<file path="src/rtl/vram_arb_pkg.sv">
// Shared types and default widths for the VRAM arbiter.
package vram_arb_pkg;

    localparam int ADDR_W_DEF = 14;
    localparam int DATA_W_DEF = 16;

    typedef enum logic [1:0] {
        SLOT_IDLE,
        SLOT_DISP,
        SLOT_WRITE,
        SLOT_READ
    } slot_t;

    typedef struct packed {
        logic [ADDR_W_DEF-1:0] addr;
        logic [DATA_W_DEF-1:0] data;
    } wbuf_entry_t;

endpackage

</file>
<file path="src/rtl/vram_wbuf.sv">
// Posted-write FIFO holding {addr, data} entries for the VRAM arbiter.
// Latency: pushed entry visible at head the cycle after the push.
// Backpressure: full flag; pushes while full and pops while empty are ignored.
module vram_wbuf #(
    parameter int W     = 30,
    parameter int DEPTH = 4
) (
    input  logic                     clk,
    input  logic                     reset,
    input  logic                     push,
    input  logic [W-1:0]             push_dat,
    input  logic                     pop,
    output logic [W-1:0]             head_dat,
    output logic                     full,
    output logic                     empty,
    output logic [$clog2(DEPTH):0]   level
);

    localparam int PW = $clog2(DEPTH);
    localparam int LW = PW + 1;

    logic [W-1:0]  store [DEPTH];
    logic [PW-1:0] wr_ptr;
    logic [PW-1:0] rd_ptr;
    logic [LW-1:0] count;
    logic          do_push;
    logic          do_pop;

    assign full     = (count == LW'(DEPTH));
    assign empty    = (count == '0);
    assign do_push  = push & ~full;
    assign do_pop   = pop & ~empty;
    assign head_dat = store[rd_ptr];
    assign level    = count;

    always_ff @(posedge clk or posedge reset) begin
        if (reset) begin
            wr_ptr <= '0;
            rd_ptr <= '0;
            count  <= '0;
        end else begin
            if (do_push) wr_ptr <= wr_ptr + PW'(1);
            if (do_pop)  rd_ptr <= rd_ptr + PW'(1);
            count <= count + LW'(do_push) - LW'(do_pop);
        end
    end

    // Storage needs no reset: occupancy is tracked by the pointers alone.
    always_ff @(posedge clk) begin
        if (do_push) store[wr_ptr] <= push_dat;
    end

endmodule

</file>
<file path="src/rtl/vram_arbiter.sv">
// Single-port VRAM arbiter: display reads > posted CPU writes > CPU reads.
// Latency: display data 1 cycle after request; CPU read data >= 2 cycles after acceptance.
// Backpressure: cpu_ready low while the write buffer is full or a read is pending; display never stalls.
module vram_arbiter
    import vram_arb_pkg::*;
#(
    parameter int ADDR_W     = ADDR_W_DEF,
    parameter int DATA_W     = DATA_W_DEF,
    parameter int WBUF_DEPTH = 4
) (
    input  logic                         clk,
    input  logic                         reset,
    input  logic                         disp_req,
    input  logic [ADDR_W-1:0]            disp_addr,
    output logic                         disp_valid,
    output logic [DATA_W-1:0]            disp_data,
    input  logic                         cpu_req,
    input  logic                         cpu_we,
    input  logic [ADDR_W-1:0]            cpu_addr,
    input  logic [DATA_W-1:0]            cpu_wdata,
    output logic                         cpu_ready,
    output logic                         cpu_rvalid,
    output logic [DATA_W-1:0]            cpu_rdata,
    output logic [ADDR_W-1:0]            mem_addr,
    output logic                         mem_we,
    output logic [DATA_W-1:0]            mem_wdata,
    input  logic [DATA_W-1:0]            mem_rdata,
    output logic [$clog2(WBUF_DEPTH):0]  wbuf_level
);

    localparam int EW = ADDR_W + DATA_W;

    slot_t              slot;
    slot_t              slot_q;
    logic               wbuf_full;
    logic               wbuf_empty;
    logic [EW-1:0]      head_dat;
    logic [ADDR_W-1:0]  head_addr;
    logic [DATA_W-1:0]  head_data;
    logic               rd_pending;
    logic [ADDR_W-1:0]  rd_addr;
    logic [ADDR_W-1:0]  addr_q;
    logic [DATA_W-1:0]  wdata_q;
    logic [DATA_W-1:0]  rdata_q;
    logic               wr_accept;
    logic               rd_accept;

    assign cpu_ready = ~reset & ~wbuf_full & ~rd_pending;
    assign wr_accept = cpu_req & cpu_ready & cpu_we;
    assign rd_accept = cpu_req & cpu_ready & ~cpu_we;

    assign head_addr = head_dat[EW-1:DATA_W];
    assign head_data = head_dat[DATA_W-1:0];

    vram_wbuf #(
        .W     (EW),
        .DEPTH (WBUF_DEPTH)
    ) u_wbuf (
        .clk      (clk),
        .reset    (reset),
        .push     (wr_accept),
        .push_dat ({cpu_addr, cpu_wdata}),
        .pop      (slot == SLOT_WRITE),
        .head_dat (head_dat),
        .full     (wbuf_full),
        .empty    (wbuf_empty),
        .level    (wbuf_level)
    );

    // Reads wait for an empty buffer so they always observe the newest write.
    always_comb begin
        slot = SLOT_IDLE;
        if (reset)             slot = SLOT_IDLE;
        else if (disp_req)     slot = SLOT_DISP;
        else if (!wbuf_empty)  slot = SLOT_WRITE;
        else if (rd_pending)   slot = SLOT_READ;
    end

    always_comb begin
        mem_addr  = addr_q;
        mem_we    = 1'b0;
        mem_wdata = wdata_q;
        case (slot)
            SLOT_DISP:  mem_addr = disp_addr;
            SLOT_WRITE: begin
                mem_addr  = head_addr;
                mem_we    = 1'b1;
                mem_wdata = head_data;
            end
            SLOT_READ:  mem_addr = rd_addr;
            default:    ;
        endcase
    end

    always_ff @(posedge clk or posedge reset) begin
        if (reset) begin
            slot_q     <= SLOT_IDLE;
            rd_pending <= 1'b0;
            rd_addr    <= '0;
            addr_q     <= '0;
            wdata_q    <= '0;
            rdata_q    <= '0;
        end else begin
            slot_q  <= slot;
            addr_q  <= mem_addr;
            wdata_q <= mem_wdata;
            if (rd_accept) begin
                rd_pending <= 1'b1;
                rd_addr    <= cpu_addr;
            end else if (slot == SLOT_READ) begin
                rd_pending <= 1'b0;
            end
            if (slot_q == SLOT_READ) rdata_q <= mem_rdata;
        end
    end

    // The tag of last cycle's slot says who owns the registered RAM output now.
    assign disp_valid = (slot_q == SLOT_DISP);
    assign disp_data  = mem_rdata;
    assign cpu_rvalid = (slot_q == SLOT_READ);
    assign cpu_rdata  = (slot_q == SLOT_READ) ? mem_rdata : rdata_q;

endmodule

</file>
<file path="config.mk">
export PLATFORM = ihp-sg13g2
export DESIGN_NAME = vram_arbiter
export DESIGN_NICKNAME = d
export VERILOG_FILES = /design/src/rtl/vram_arb_pkg.sv /design/src/rtl/vram_wbuf.sv /design/src/rtl/vram_arbiter.sv
export SDC_FILE = /design/constraint.sdc
export NUM_CORES = 1
export LEC_CHECK = 0
export CAP_MARGIN = 40
export CORE_UTILIZATION = 35
export CTS_BUF_LIST = sg13g2_buf_8
export DETAILED_ROUTE_END_ITERATION = 6
export DONT_BUFFER_PORTS = 1
export MAX_ROUTING_LAYER = Metal4
export SETUP_SLACK_MARGIN = 0.1
export SYNTH_ARGS = -nofsm -noshare
export SYNTH_HDL_FRONTEND = slang
export SYNTH_HIERARCHICAL = 1
export SYNTH_SLANG_ARGS = --single-unit
</file>
<file path="constraint.sdc">
create_clock -name clk -period 3.25 [get_ports clk]
set_input_delay 0.65 -clock clk [delete_from_list [all_inputs] [get_ports clk]]
set_output_delay 0.65 -clock clk [all_outputs]
set_load 0.02 [all_outputs]
</file>
<file path="ihp-sg13g2_excerpts/config.mk">
# From ihp-sg13g2/config.mk (excerpt)
# A value set with ?= is a default, which the design's own settings replace.
export DONT_USE_CELLS += \
sg13g2_lgcp_1 \
sg13g2_sighold \
sg13g2_slgcp_1 \
sg13g2_dfrbp_2
export IO_PLACER_V ?= Metal2
export IO_PLACER_H ?= Metal3
export MIN_ROUTING_LAYER    ?= Metal2
export MAX_ROUTING_LAYER    ?= Metal5
</file>
<file path="ihp-sg13g2_excerpts/tech.lef">
# From ihp-sg13g2/lef/sg13g2_tech.lef (excerpt)
LAYER Metal1
  TYPE ROUTING ;
  DIRECTION HORIZONTAL ;
  PITCH 0.42 ;
  WIDTH 0.16 ;
END Metal1
LAYER Metal2
  TYPE ROUTING ;
  DIRECTION VERTICAL ;
  PITCH 0.48 ;
  WIDTH 0.20 ;
END Metal2
LAYER Metal3
  TYPE ROUTING ;
  DIRECTION HORIZONTAL ;
  PITCH 0.42 ;
  WIDTH 0.20 ;
END Metal3
LAYER Metal4
  TYPE ROUTING ;
  DIRECTION VERTICAL ;
  PITCH 0.48 ;
  WIDTH 0.20 ;
END Metal4
LAYER Metal5
  TYPE ROUTING ;
  DIRECTION HORIZONTAL ;
  PITCH 0.42 ;
  WIDTH 0.20 ;
END Metal5
# From ihp-sg13g2/lef/sg13g2_stdcell.lef (excerpt)
SITE CoreSite
  CLASS CORE ;
  SIZE 0.48 BY 3.78 ;
END CoreSite
</file>
<file path="ihp-sg13g2_excerpts/setRC.tcl">
# From ihp-sg13g2/setRC.tcl (excerpt)
# Resistance in kohm and capacitance in pF, per um of wire. Final timing uses extracted values instead.
set_layer_rc -layer Metal2 -resistance 2.53519E-03 -capacitance 1.69121E-04
set_layer_rc -layer Metal3 -resistance 1.54329E-03 -capacitance 1.82832E-04
set_layer_rc -layer Metal4 -resistance 6.31424E-04 -capacitance 1.66454E-04
set_layer_rc -layer Metal5 -resistance 6.84051E-04 -capacitance 8.57431E-05
set_wire_rc -signal -resistance 2.07259E-03 -capacitance 1.73072E-04
set_wire_rc -clock -resistance 2.48603E-03 -capacitance 1.44812E-04
</file>
<file path="ihp-sg13g2_excerpts/cells.lib">
/* An excerpt, not the whole library; the values are those that the flow read. Cells: for some kinds
   of gate, the type with the most instances after synthesis of the first run. It also covers part
   of the worst setup path after synthesis of the first run. Some of that path's arcs have their
   delay table, with only the index points near the path's slews and loads. Of an arc's conditions,
   only those that set its delay on the path are kept. Other cells, attributes and tables are
   omitted. */
/* ihp-sg13g2/lib/sg13g2_stdcell_typ_1p20V_25C.lib */
library (sg13g2_stdcell_typ_1p20V_25C) {
  delay_model : table_lookup;
  capacitive_load_unit (1,pf);
  leakage_power_unit : "1pW";
  time_unit : "1ns";
  voltage_unit : "1V";
  nom_temperature : 25;
  nom_voltage : 1.2;
  operating_conditions (sg13g2_stdcell_typ_1p20V_25C) {
    process : 1;
    temperature : 25;
    voltage : 1.2;
  }
  lu_table_template (TIMING_DELAY_7x7ds1) {
    variable_1 : input_net_transition;
    variable_2 : total_output_net_capacitance;
  }
  cell (sg13g2_a22oi_1) {
    area : 10.8486;
    cell_leakage_power : 138.865;
    pin (Y) {
      direction : "output";
      function : "!((A1*A2)+(B1*B2))";
      max_capacitance : 0.3;
      timing () {
        related_pin : "B1";
        timing_sense : negative_unate;
        timing_type : combinational;
        when : "(A1 * !A2)";
        cell_rise (TIMING_DELAY_7x7ds1) {
          index_1 ("0.0186, 0.0966");
          index_2 ("0.001, 0.0234");
          values ( \
            "0.0570122, 0.189285", \
            "0.0875936, 0.225227" \
          );
        }
      }
    }
    pin (A1) {
      direction : "input";
      capacitance : 0.00310361;
    }
    pin (A2) {
      direction : "input";
      capacitance : 0.00309569;
    }
    pin (B1) {
      direction : "input";
      capacitance : 0.00303787;
    }
    pin (B2) {
      direction : "input";
      capacitance : 0.00301539;
    }
  }
  cell (sg13g2_buf_2) {
    area : 9.072;
    pin (X) {
      direction : "output";
      function : "A";
      max_capacitance : 0.6;
      timing () {
        related_pin : "A";
        timing_sense : positive_unate;
        timing_type : combinational;
        cell_fall (TIMING_DELAY_7x7ds1) {
          index_1 ("0.0966, 0.174, 0.3294, 0.6408");
          index_2 ("0.001, 0.0468, 0.078");
          values ( \
            "0.0973287, 0.160149, 0.195372", \
            "0.121182, 0.185907, 0.221283", \
            "0.154834, 0.224317, 0.259635", \
            "0.200369, 0.278554, 0.314848" \
          );
        }
      }
    }
    pin (A) {
      direction : "input";
      capacitance : 0.00261926;
    }
  }
  cell (sg13g2_dfrbpq_1) {
    area : 48.9888;
    cell_leakage_power : 510.516;
    pin (Q) {
      direction : "output";
      function : "IQ";
      max_capacitance : 0.3;
    }
    pin (CLK) {
      direction : "input";
      capacitance : 0.00276968;
    }
    pin (D) {
      direction : "input";
      capacitance : 0.00141962;
    }
    pin (RESET_B) {
      direction : "input";
      capacitance : 0.00508666;
    }
    ff (IQ,IQN) {
      clear : "RESET_B'";
      clocked_on : "CLK";
      next_state : "D";
    }
  }
  cell (sg13g2_inv_1) {
    area : 5.4432;
    pin (Y) {
      direction : "output";
      function : "!(A)";
      max_capacitance : 0.3;
      timing () {
        related_pin : "A";
        timing_sense : negative_unate;
        timing_type : combinational;
        cell_rise (TIMING_DELAY_7x7ds1) {
          index_1 ("0.0186, 0.0966");
          index_2 ("0.18, 0.3");
          values ( \
            "0.518173, 0.849492", \
            "0.563548, 0.894211" \
          );
        }
      }
    }
    pin (A) {
      direction : "input";
      capacitance : 0.00286745;
    }
  }
  cell (sg13g2_mux2_1) {
    area : 18.144;
    cell_leakage_power : 246.339;
    pin (X) {
      direction : "output";
      function : "(!S*A0)+(S*A1)";
      max_capacitance : 0.3;
    }
    pin (A0) {
      direction : "input";
      capacitance : 0.00278055;
    }
    pin (A1) {
      direction : "input";
      capacitance : 0.00288461;
    }
    pin (S) {
      direction : "input";
      capacitance : 0.00505031;
    }
  }
  cell (sg13g2_o21ai_1) {
    area : 9.072;
    pin (Y) {
      direction : "output";
      function : "!((A1+A2)*B1)";
      max_capacitance : 0.3;
      timing () {
        related_pin : "B1";
        timing_sense : negative_unate;
        timing_type : combinational;
        when : "(!A1 * A2)";
        cell_fall (TIMING_DELAY_7x7ds1) {
          index_1 ("0.0186, 0.0966, 0.174, 0.3294, 0.6408, 1.263, 2.5074");
          index_2 ("0.001, 0.0234, 0.039");
          values ( \
            "0.0305325, 0.125421, 0.189685", \
            "0.0513187, 0.164905, 0.230136", \
            "0.0623565, 0.198658, 0.268314", \
            "0.0764785, 0.250706, 0.332275", \
            "0.0946925, 0.325776, 0.429484", \
            "0.116567, 0.429012, 0.565673", \
            "0.139551, 0.558188, 0.747135" \
          );
        }
      }
    }
    pin (A1) {
      direction : "input";
      capacitance : 0.00337155;
    }
    pin (A2) {
      direction : "input";
      capacitance : 0.0033406;
    }
    pin (B1) {
      direction : "input";
      capacitance : 0.00320963;
    }
  }
}
</file>
# The excerpt's cells in the synthesized netlist of the first run
[synth_cell_usage] cell_type="dfrbpq_1" count=190 total_area_um2=9307.9
[synth_cell_usage] cell_type="mux2_1" count=166 total_area_um2=3011.9
[synth_cell_usage] cell_type="a22oi_1" count=28 total_area_um2=303.8
[synth_cell_usage] cell_type="o21ai_1" count=19 total_area_um2=172.4
[synth_cell_usage] cell_type="buf_2" count=6 total_area_um2=54.4
[synth_cell_usage] cell_type="inv_1" count=6 total_area_um2=32.7
[synth_cell_usage] cell_type="types not in the excerpt (23)" count=127 total_area_um2=2358.7
[synth_cell_usage] cell_type="all cells" count=542 total_area_um2=15241.7

# Cell delays on the worst setup path before layout of the first run
# No wires, ideal clock.
[synth_launch] kind="input -> output" input_arrival_ns=0.6500
[synth_path_arcs] cell_type="buf_16" pins="A -> X" edges="fall -> fall" input_transition_ns=0.0000 load_cap_pF=0.0389 cell_delay_ns=0.0610
[synth_path_arcs] cell_type="inv_1" pins="A -> Y" edges="fall -> rise" input_transition_ns=0.0226 load_cap_pF=0.3269 cell_delay_ns=0.9261
[synth_path_arcs] cell_type="o21ai_1" pins="B1 -> Y" edges="rise -> fall" input_transition_ns=1.3197 load_cap_pF=0.0142 cell_delay_ns=0.3043
[synth_path_arcs] cell_type="buf_2" pins="A -> X" edges="fall -> fall" input_transition_ns=0.2827 load_cap_pF=0.0290 cell_delay_ns=0.1863
[synth_path_arcs] cell_type="a22oi_1" pins="B1 -> Y" edges="fall -> rise" input_transition_ns=0.0638 load_cap_pF=0.0033 cell_delay_ns=0.0886
[synth_path_arcs] cell_type="o21ai_1" pins="B1 -> Y" edges="rise -> fall" input_transition_ns=0.0740 load_cap_pF=0.0214 cell_delay_ns=0.1440
[synth_path_end] t_arrival_ns=2.3603 required_time_ns=2.6000 slack_ns=0.2397

==> run metrics, run 1 <==
initial antenna violation count=0; Worst Path Required=2.60 ns; Hold Crit Class=flop to flop; Via Count=4,656; global route overflow=0; Tmin final=2.81 ns; post-synth cell types=29; DR WL Metal4=430 µm; total chip power=8.33 mW; wire length per cell=39.7 µm; Routed Antenna Nets=0; slew of the pin with the lowest slew margin=0.521 ns; vias in the first global route=5,222; Clk pwr share=21.2%; RSZ-0062 raised after global routing=no; hold buffers post-CTS=0; DRC violations left=0; Final Hold Vio Count=0; PwrDens=493 nW/µm²; Setup TNS Final=0 ns; CTS max path bufs=3; Pint=6.59 mW; Total Nets Final=772; Critical Path Start Type=flop; synthesized cell area=15,200 µm²; drt first pass iters=7; clk root buf=buf_8; final wirelength=28.1 mm; CTS tree=done; area leader, netlist=dfrbpq_1; Filler Cell Count=2,484; Max Freq=355 MHz; status=finished with violations; Post-synth top flop=dfrbpq_1; Starting Density=35.8%; GPL Wtd Cong=0.608; Sw Ratio=20.8%; Ant. Diodes=0; P&R area growth vs syn=10.8%; Synth warnings=4; Synth top cells by count=dfrbpq_1, mux2_1, mux4_1; chip width=244 µm; Max-slew headroom=79.2%; Psw=1.73 mW; Crit Path Class=flop to output pin; period utilization=86.6%; share of cells above drive strength 1=8.63%; max-cap viol count=0; Setup Viol. Count Final=0; Port Buffers=0; row cnt=54; Comb pwr share=20.1%; CTS resizes=0; violated checks=max-fanout violations; number of buffers created by CTS=49; final slew viol count=0; Seq pwr share=58.7%; Reg area=9310 µm²; # Post-CTS Setup Buffers=0; max-fanout violation count=1; Worst-path clk slew=0.03 ns; Core ar.=42,500 µm²; Clock Latency Late Sink=0.30 ns; Detailed Route Iter0 Violations=158; largest net degree at the start of global routing=21; most instantiated library cell after synthesis=dfrbpq_1; routed wl Metal3=12.9 mm; Setup Skew=0.00569 ns; FF+latch count, synth=190; Critical Path AT=2.16 ns; # H-tree levels=5; share of the synthesized area in the top cell type=61.1%; leakage power=1710 nW; first-pass GRT wire length=41.6 mm; Syn Area/Cell=28.1 µm²; Worst setup EP type=output pin; Mapped Cells=542; largest cells by area after synthesis=dfrbpq_1, mux2_1, mux4_1, buf_8, a22oi_1; area of the multi-input gates=5130 µm²; Well Taps=0; die height=244 µm; GRT Util Overall=8.70%; highest net fanout along the worst path=8; IR drop worst, VDD=6.63 mV; sequential share of the synthesized area=61.1%; detailed placement HPWL=21.4 mm; CTS Sinks=190; Die Footprint=59,400 µm²; post-DR vias/cell=6.59; WL Metal2=14.8 mm; io pins=134
-- layer usage --
layer / track usage (%) / vias to the layer above / share of wire [%]
Metal4: 0.0733 / 0 / 1.5
Metal1: - / 2367 / -
Metal3: 10.3 / 56 / 46
Metal2: 15.3 / 2233 / 53
Metal5: - / - / 0
-- layout make-up --
type,count,share of cell area (%)
Multi-Input combinational cell,289,30.4
Sequential cell,190,55.1
Timing Repair Buffer,50,2.17
Clock inverter,2,0.0645
Inverter,7,0.258
Tie cell,120,5.16
Clock buffer,49,6.84
-- sequential cells by signal, indices dropped and copies added (netlist names) --
| name | cells |
|---|---|
| rd_addr | 14 |
| rdata_q | 16 |
| addr_q | 14 |
| wdata_q | 16 |
| u_wbuf/rd_ptr | 2 |
| u_wbuf/level | 3 |
| u_wbuf/store | 120 |
| rd_pending | 1 |
| slot_q | 2 |
| u_wbuf/wr_ptr | 2 |
-- stage by stage --
stage	area [µm²]	setup slack (ns)	cells	utilization [%]	hold slack, ns
after detailed placement	15700	0.731	656	37.0	0.300
after CTS	16900	0.412	707	39.7	0.308
after global routing	16900	0.230	707	39.7	0.322
after floorplan	16100	0.240	661	-	0.279
after global placement	15700	0.800	656	37.0	0.296
final	16900	0.435	707	39.7	0.303
-- placed cells by master (no fill, tap or decap), types with 2 or more instances in the layout --
cell type	count
tiehi	120
a22oi_1	28
dfrbpq_1	190
nor2_1	5
buf_1	48
buf_8	49
and3_1	4
nand3_1	2
mux2_1	166
inv_1	8
xnor2_1	4
nor2b_1	4
a21oi_1	2
mux4_1	30
nand2_2	2
nor3_1	4
o21ai_1	19
buf_2	2
nor3_2	5
nand3b_1	2
nand2b_1	4
nand2_1	4
-- critical path, cell delays in order (launching register included) --
cell and delay [ns]:
dfrbpq_1 0.30, nor3_1 0.46, nand2b_1 0.18, o21ai_1 0.37
buf_1 0.27, a22oi_1 0.12, o21ai_1 0.17
-- power groups by stage --
stage	Clock [mW]	Combinational, mW	Sequential, mW
after CTS	1.78	1.71	4.89
after global placement	0	1.66	4.88
after global routing	1.88	1.81	4.96
after detailed placement	0	1.69	4.92
final	1.76	1.68	4.89
after floorplan	0	1.48	4.77
-- worst paths after layout --
path | start | to | slack (ns) | cells past startpoint
max | u_wbuf/level[2] | mem_addr[8] | 0.44 | 6
min | u_wbuf/wr_ptr[0] | u_wbuf/wr_ptr[0] | 0.30 | 1
max reg2reg | u_wbuf/level[1] | u_wbuf/store[2][25] | 0.83 | 12
min reg2reg | u_wbuf/wr_ptr[0] | u_wbuf/wr_ptr[0] | 0.30 | 1
max in group asynchronous | reset | rdata_q[2] | 1.84 | 4
min in group asynchronous | reset | slot_q[1] | 0.66 | 1
-- cell families after synthesis --
| group | after synthesis | share of synthesized area, % |
|---|---|---|
| compound gates | 50 | 3.33 |
| xor+xnor | 4 | 0.381 |
| buf+inv | 62 | 5.21 |
| flops | 190 | 61.1 |
| mux | 197 | 27.4 |
| other cells | 1 | 0.0476 |
| simple gates | 38 | 2.57 |
No activity file was read; power rests on OpenSTA's default activity.
==> run 2, diff against run 1 <==
--- a/config.mk
+++ b/config.mk
@@ -6,6 +6,7 @@
 export NUM_CORES = 1
 export LEC_CHECK = 0
 export CAP_MARGIN = 40
+export CORE_MARGIN = 20
 export CORE_UTILIZATION = 35
 export CTS_BUF_LIST = sg13g2_buf_8
 export DETAILED_ROUTE_END_ITERATION = 6
==> run metrics, run 2 (synthesized netlist as in run 1, its figures left out) <==
Worst-path clk slew=0.03 ns (about the same); max-cap viol count=0 (unchanged); chip width=249 µm (+2.1%); Tmin final=2.80 ns (-0.0110 ns); crit path to=mem_addr[8]; Setup Skew=0.00525 ns (-0.000435 ns); largest net degree at the start of global routing=21 (unchanged); slew of the pin with the lowest slew margin=0.499 ns (-0.0226 ns); detailed placement HPWL=21.3 mm (-0.37%); Routed Antenna Nets=0 (unchanged); PwrDens=492 nW/µm² (-0.16%); CTS tree=done; Critical Path Start Type=flop; violated checks=max-fanout violations; Hold Crit Class=flop to flop; CTS Sinks=190 (unchanged); clk root buf=buf_8; DRC violations left=0 (unchanged); global route overflow=0 (unchanged); Well Taps=0 (unchanged); worst r2r src=u_wbuf/level[1]; post-DR vias/cell=6.60 (+0.21%); wire length per cell=39.6 µm (-0.29%); GPL Wtd Cong=0.671 (+11%); Starting Density=35.8% (unchanged); Final Hold Vio Count=0 (unchanged); # Post-CTS Setup Buffers=0 (unchanged); CTS resizes=0 (unchanged); Critical Path AT=2.15 ns (about the same); # H-tree levels=5 (unchanged); Crit Path Class=flop to output pin; Clock Latency Late Sink=0.31 ns (about the same); IR drop worst, VDD=4.09 mV (-38%); Max Freq=357 MHz (+0.39%); Setup TNS Final=0 ns (unchanged); Detailed Route Iter0 Violations=133 (-16%); Worst Path Required=2.60 ns (about the same); final wirelength=27.9 mm (-0.43%); commonest non-fill, non-tap cell in the layout=dfrbpq_1; P&R area growth vs syn=10.9%; CTS max path bufs=3 (unchanged); Largest register FFs=120 (unchanged); Die Footprint=61,800 µm² (+4.1%); most frequent cells in the layout=dfrbpq_1, mux2_1, tiehi; initial antenna violation count=0 (unchanged); hold buffers post-CTS=0 (unchanged); status=finished with violations; Worst setup EP type=output pin; RSZ-0062 raised after global routing=no; leakage power=1710 nW (+0.11%); drt first pass iters=4 (-3); vias in the first global route=5,303 (+1.6%); setup slack, reg-to-reg=1.04 ns (+0.21 ns); Ant. Diodes=0 (unchanged); Setup Viol. Count Final=0 (unchanged); Critical R2R Capture=u_wbuf/store[2][3]; row cnt=54 (unchanged); first-pass GRT wire length=41.8 mm (+0.61%); Post-Place Cells=655 (-0.15%); R2R cell count=11 (-1); number of buffers created by CTS=49 (unchanged); highest net fanout along the worst path=8 (unchanged); share of cells above drive strength 1=9.35% (+0.72 points); final slew viol count=0 (unchanged); die height=249 µm (+2.1%); period utilization=86.3% (-0.34 points); biggest regs=u_wbuf/store: 120 flops, rdata_q: 16 flops, wdata_q: 16 flops; Final WS setup=0.446 ns (+0.0110 ns); Largest Register=u_wbuf/store; pre-CTS WS=0.713 ns (-0.0179 ns); Critical path origin=u_wbuf/level[2]; Port Buffers=0 (unchanged); Max-slew headroom=80.1% (+0.90 points); max-fanout violation count=1 (unchanged); Total Nets Final=771 (-0.13%); Core ar.=42,500 µm² (unchanged); fin cells=706 (-0.14%); Via Count=4,659 (+0.064%); io pins=134 (unchanged); GRT Util Overall=8.42% (-0.27 points)
[run 2: cell type report]
cell class / instances / area (µm²)
Clock buffer: 49 / 1160
Clock inverter: 2 / 10.9
Fill cell: 2472 / 25600
Inverter: 7 / 43.5
Multi-Input combinational cell: 289 / 5130
Sequential cell: 190 / 9310
Tie cell: 120 / 871
Timing Repair Buffer: 49 / 388
[run 2: per-stage QoR]
stage	instance area [µm²]	hold WS [ns]	power, mW	util, %
2_1_floorplan	16100	0.279	6.25	-
3_3_place_gp	15700	0.292	6.55	37.0
3_5_place_dp	15700	0.311	6.62	37.0
4_1_cts	16900	0.318	8.38	39.8
5_1_grt	16900	0.325	8.66	39.8
6_report	16900	0.316	8.33	39.8
[run 2: per-layer routing]
layer	global-route usage [%]	vias to the layer above	share of wire, %	routed length (µm)
Metal4	0.0639	0	0.76	213
Metal1	-	2367	-	-
Metal3	10.0	49	46	12900
Metal5	-	-	0	0
Metal2	14.8	2243	53	14900
[run 2: worst min path at each step]
stage | startpoint | to | slack, ns | cells past startpoint
3_5_place_dp | u_wbuf/store[1][1] | u_wbuf/store[1][1] | 0.31 | 1
6_report | u_wbuf/store[1][1] | u_wbuf/store[1][1] | 0.32 | 1
3_3_place_gp | u_wbuf/wr_ptr[0] | u_wbuf/wr_ptr[0] | 0.29 | 1
2_1_floorplan | u_wbuf/wr_ptr[0] | u_wbuf/wr_ptr[0] | 0.28 | 1
5_1_grt | u_wbuf/store[1][1] | u_wbuf/store[1][1] | 0.32 | 1
4_1_cts | u_wbuf/store[1][1] | u_wbuf/store[1][1] | 0.32 | 1
[run 2: power breakdown]
part,internal [mW],switching [mW],total (mW)
combinational,0.939,0.741,1.68
clock,1.11,0.650,1.76
sequential,4.55,0.333,4.89
total,6.60,1.72,8.33
[run 2: worst max-delay path: stages, from the launching register on]
cell and delay [ns]:
dfrbpq_1 0.30, nor3_1 0.42, nand2b_1 0.16, o21ai_1 0.43
buf_2 0.25, a22oi_1 0.10, o21ai_1 0.19
==> run 3, diff against run 2 <==
--- a/config.mk
+++ b/config.mk
@@ -6,7 +6,7 @@
 export NUM_CORES = 1
 export LEC_CHECK = 0
 export CAP_MARGIN = 40
-export CORE_MARGIN = 20
+export CORE_MARGIN = 30
 export CORE_UTILIZATION = 35
 export CTS_BUF_LIST = sg13g2_buf_8
 export DETAILED_ROUTE_END_ITERATION = 6
==> run metrics, run 3 (synthesized netlist as in run 1, its figures left out) <==
status=finished with violations; violated checks=max-fanout violations; max-cap viol count=0 (unchanged); Tmin final=2.70 ns (-0.100 ns); Critical Path AT=2.05 ns (-0.10 ns); hold path depth=1 (unchanged); pre-CTS WS=0.845 ns (+0.132 ns); Crit Path Class=flop to output pin; vias in the first global route=5,015 (-5.4%); GPL Wtd Cong=0.678 (+1.0%); DR WL Metal4=100 µm (-53%); most used cell, CP=o21ai_1; R2R cell count=10 (-1); Critical Path Start Type=flop; die height=269 µm (+8.0%); initial antenna violation count=0 (unchanged); CTS Sinks=190 (unchanged); slew of the pin with the lowest slew margin=0.605 ns (+0.106 ns); routed wl Metal3=13.1 mm (+2.0%); Worst-path clk slew=0.03 ns (about the same); post-DR vias/cell=6.30 (-4.6%); worst hold start=u_wbuf/store[3][6]; CTS max path bufs=3 (unchanged); max-fanout violation count=1 (unchanged); fin cells=704 (-0.28%); RSZ-0062 raised after global routing=no; Final WS setup=0.547 ns (+0.100 ns); total chip power=8.28 mW (-0.49%); Worst Path Required=2.60 ns (about the same); Finished Core Util=38.9% (-0.82 points); row cnt=55 (+1.9%); global route overflow=0 (unchanged); detailed placement HPWL=20.8 mm (-2.3%); Ant. Diodes=0 (unchanged); first-pass GRT wire length=40.2 mm (-3.8%); Setup Skew=0.00795 ns (+0.00270 ns); # Post-CTS Setup Buffers=0 (unchanged); final wirelength=27.5 mm (-1.6%); P&R area growth vs syn=10.7%; Worst setup EP type=output pin; Routed Antenna Nets=0 (unchanged); drt first pass iters=4 (unchanged); Well Taps=0 (unchanged); worst r2r src=u_wbuf/level[1]; Total Nets Final=769 (-0.26%); Critical R2R Capture=u_wbuf/store[0][24]; Final Hold Vio Count=0 (unchanged); chip width=269 µm (+8.0%); commonest non-fill, non-tap cell in the layout=dfrbpq_1; final slew viol count=0 (unchanged); Core ar.=43,300 µm² (+1.9%); Detailed Route Iter0 Violations=136 (+2.3%); highest net fanout along the worst path=8 (unchanged); Max Freq=370 MHz (+3.7%); CP peak stage delay=0.44 ns (about the same); Starting Density=35.2% (-0.65 points); Setup Viol. Count Final=0 (unchanged); biggest regs=u_wbuf/store: 120 flops, rdata_q: 16 flops, wdata_q: 16 flops; leakage power=1760 nW (+3.0%); number of buffers created by CTS=49 (unchanged); end of the worst hold path=u_wbuf/store[3][6]; Die Footprint=72,200 µm² (+17%); hold buffers post-CTS=0 (unchanged); DRC violations left=0 (unchanged); Hold Crit Class=flop to flop; share of cells above drive strength 1=8.81% (-0.54 points); Max-slew headroom=75.9% (-4.2 points); CTS tree=done; GRT Util Overall=7.01% (-1.4 points); CTS resizes=0 (unchanged); Largest Register=u_wbuf/store; setup slack, reg-to-reg=0.95 ns (-0.09 ns); IR drop worst, VDD=5.62 mV (+37%); Critical Path, Cell by Cell=nor3_1 > nand2b_1 > o21ai_1 > buf_1 > a22oi_1 > o21ai_1; hold_ws=0.313 ns (-0.00209 ns); Post-Place Cells=653 (-0.31%); wire length per cell=39.0 µm (-1.3%); Port Buffers=0 (unchanged); WL Metal2=14.3 mm (-4.0%); Largest register FFs=120 (unchanged); # H-tree levels=5 (unchanged); most frequent cells in the layout=dfrbpq_1, mux2_1, tiehi; CP max stage cell=o21ai_1; PwrDens=491 nW/µm² (-0.25%); io pins=134 (unchanged); Setup TNS Final=0 ns (unchanged); largest net degree at the start of global routing=21 (unchanged); Via Count=4,432 (-4.9%); final instance area=16,900 µm² (-0.25%); clk root buf=buf_8; placed cell area=15,700 µm² (-0.26%); period utilization=83.2% (-3.1 points); Clock Latency Late Sink=0.31 ns (about the same)
==> run 3: cell types whose count changed in the layout (fill, tap and decap cells not counted) <==
cell / change
buf_1: +2
buf_2: -2
buf_4: -1
buf_8: -1
==> run 3: worst max-delay path by stage <==
stage          depth (start not counted)            start             endpoint
2_1_floorplan                          6            reset         mem_addr[10]
3_3_place_gp                           5            reset          mem_addr[8]
3_5_place_dp                           6            reset  u_wbuf/store[0][24]
4_1_cts                                6  u_wbuf/level[2]          mem_addr[8]
5_1_grt                                6  u_wbuf/level[2]         mem_addr[11]
6_report                               6  u_wbuf/level[2]          mem_addr[8]
==> run 3: layer usage <==
layer / track usage, % / share of wire [%]
Metal5: - / 0
Metal4: 0.0356 / 0.36
Metal3: 8.85 / 48
Metal2: 11.7 / 52
==> run 3: power by group <==
part	switching [mW]	internal, mW
sequential	0.309	4.55
clock	0.656	1.11
combinational	0.725	0.933
total	1.69	6.59
==> run 3: worst max-delay path, delay by kind of cell (launching register included) <==
kind,cells,cell delay (ns)
AO/OA/AOI/OAI,3,0.70
buffers and inverters,1,0.27
flip-flops,1,0.28
AND/OR/NAND/NOR,2,0.48
==> run 3: layout make-up <==
| class | instances | area (µm²) |
|---|---|---|
| multi-input cells | 289 | 5130 |
| inverters | 7 | 43.5 |
| fillers | 2533 | 26400 |
| clock buffers | 49 | 1160 |
| flip-flops and latches | 190 | 9310 |
| repair buffers | 47 | 347 |
| tie cells | 120 | 871 |
| clock inverters | 2 | 10.9 |
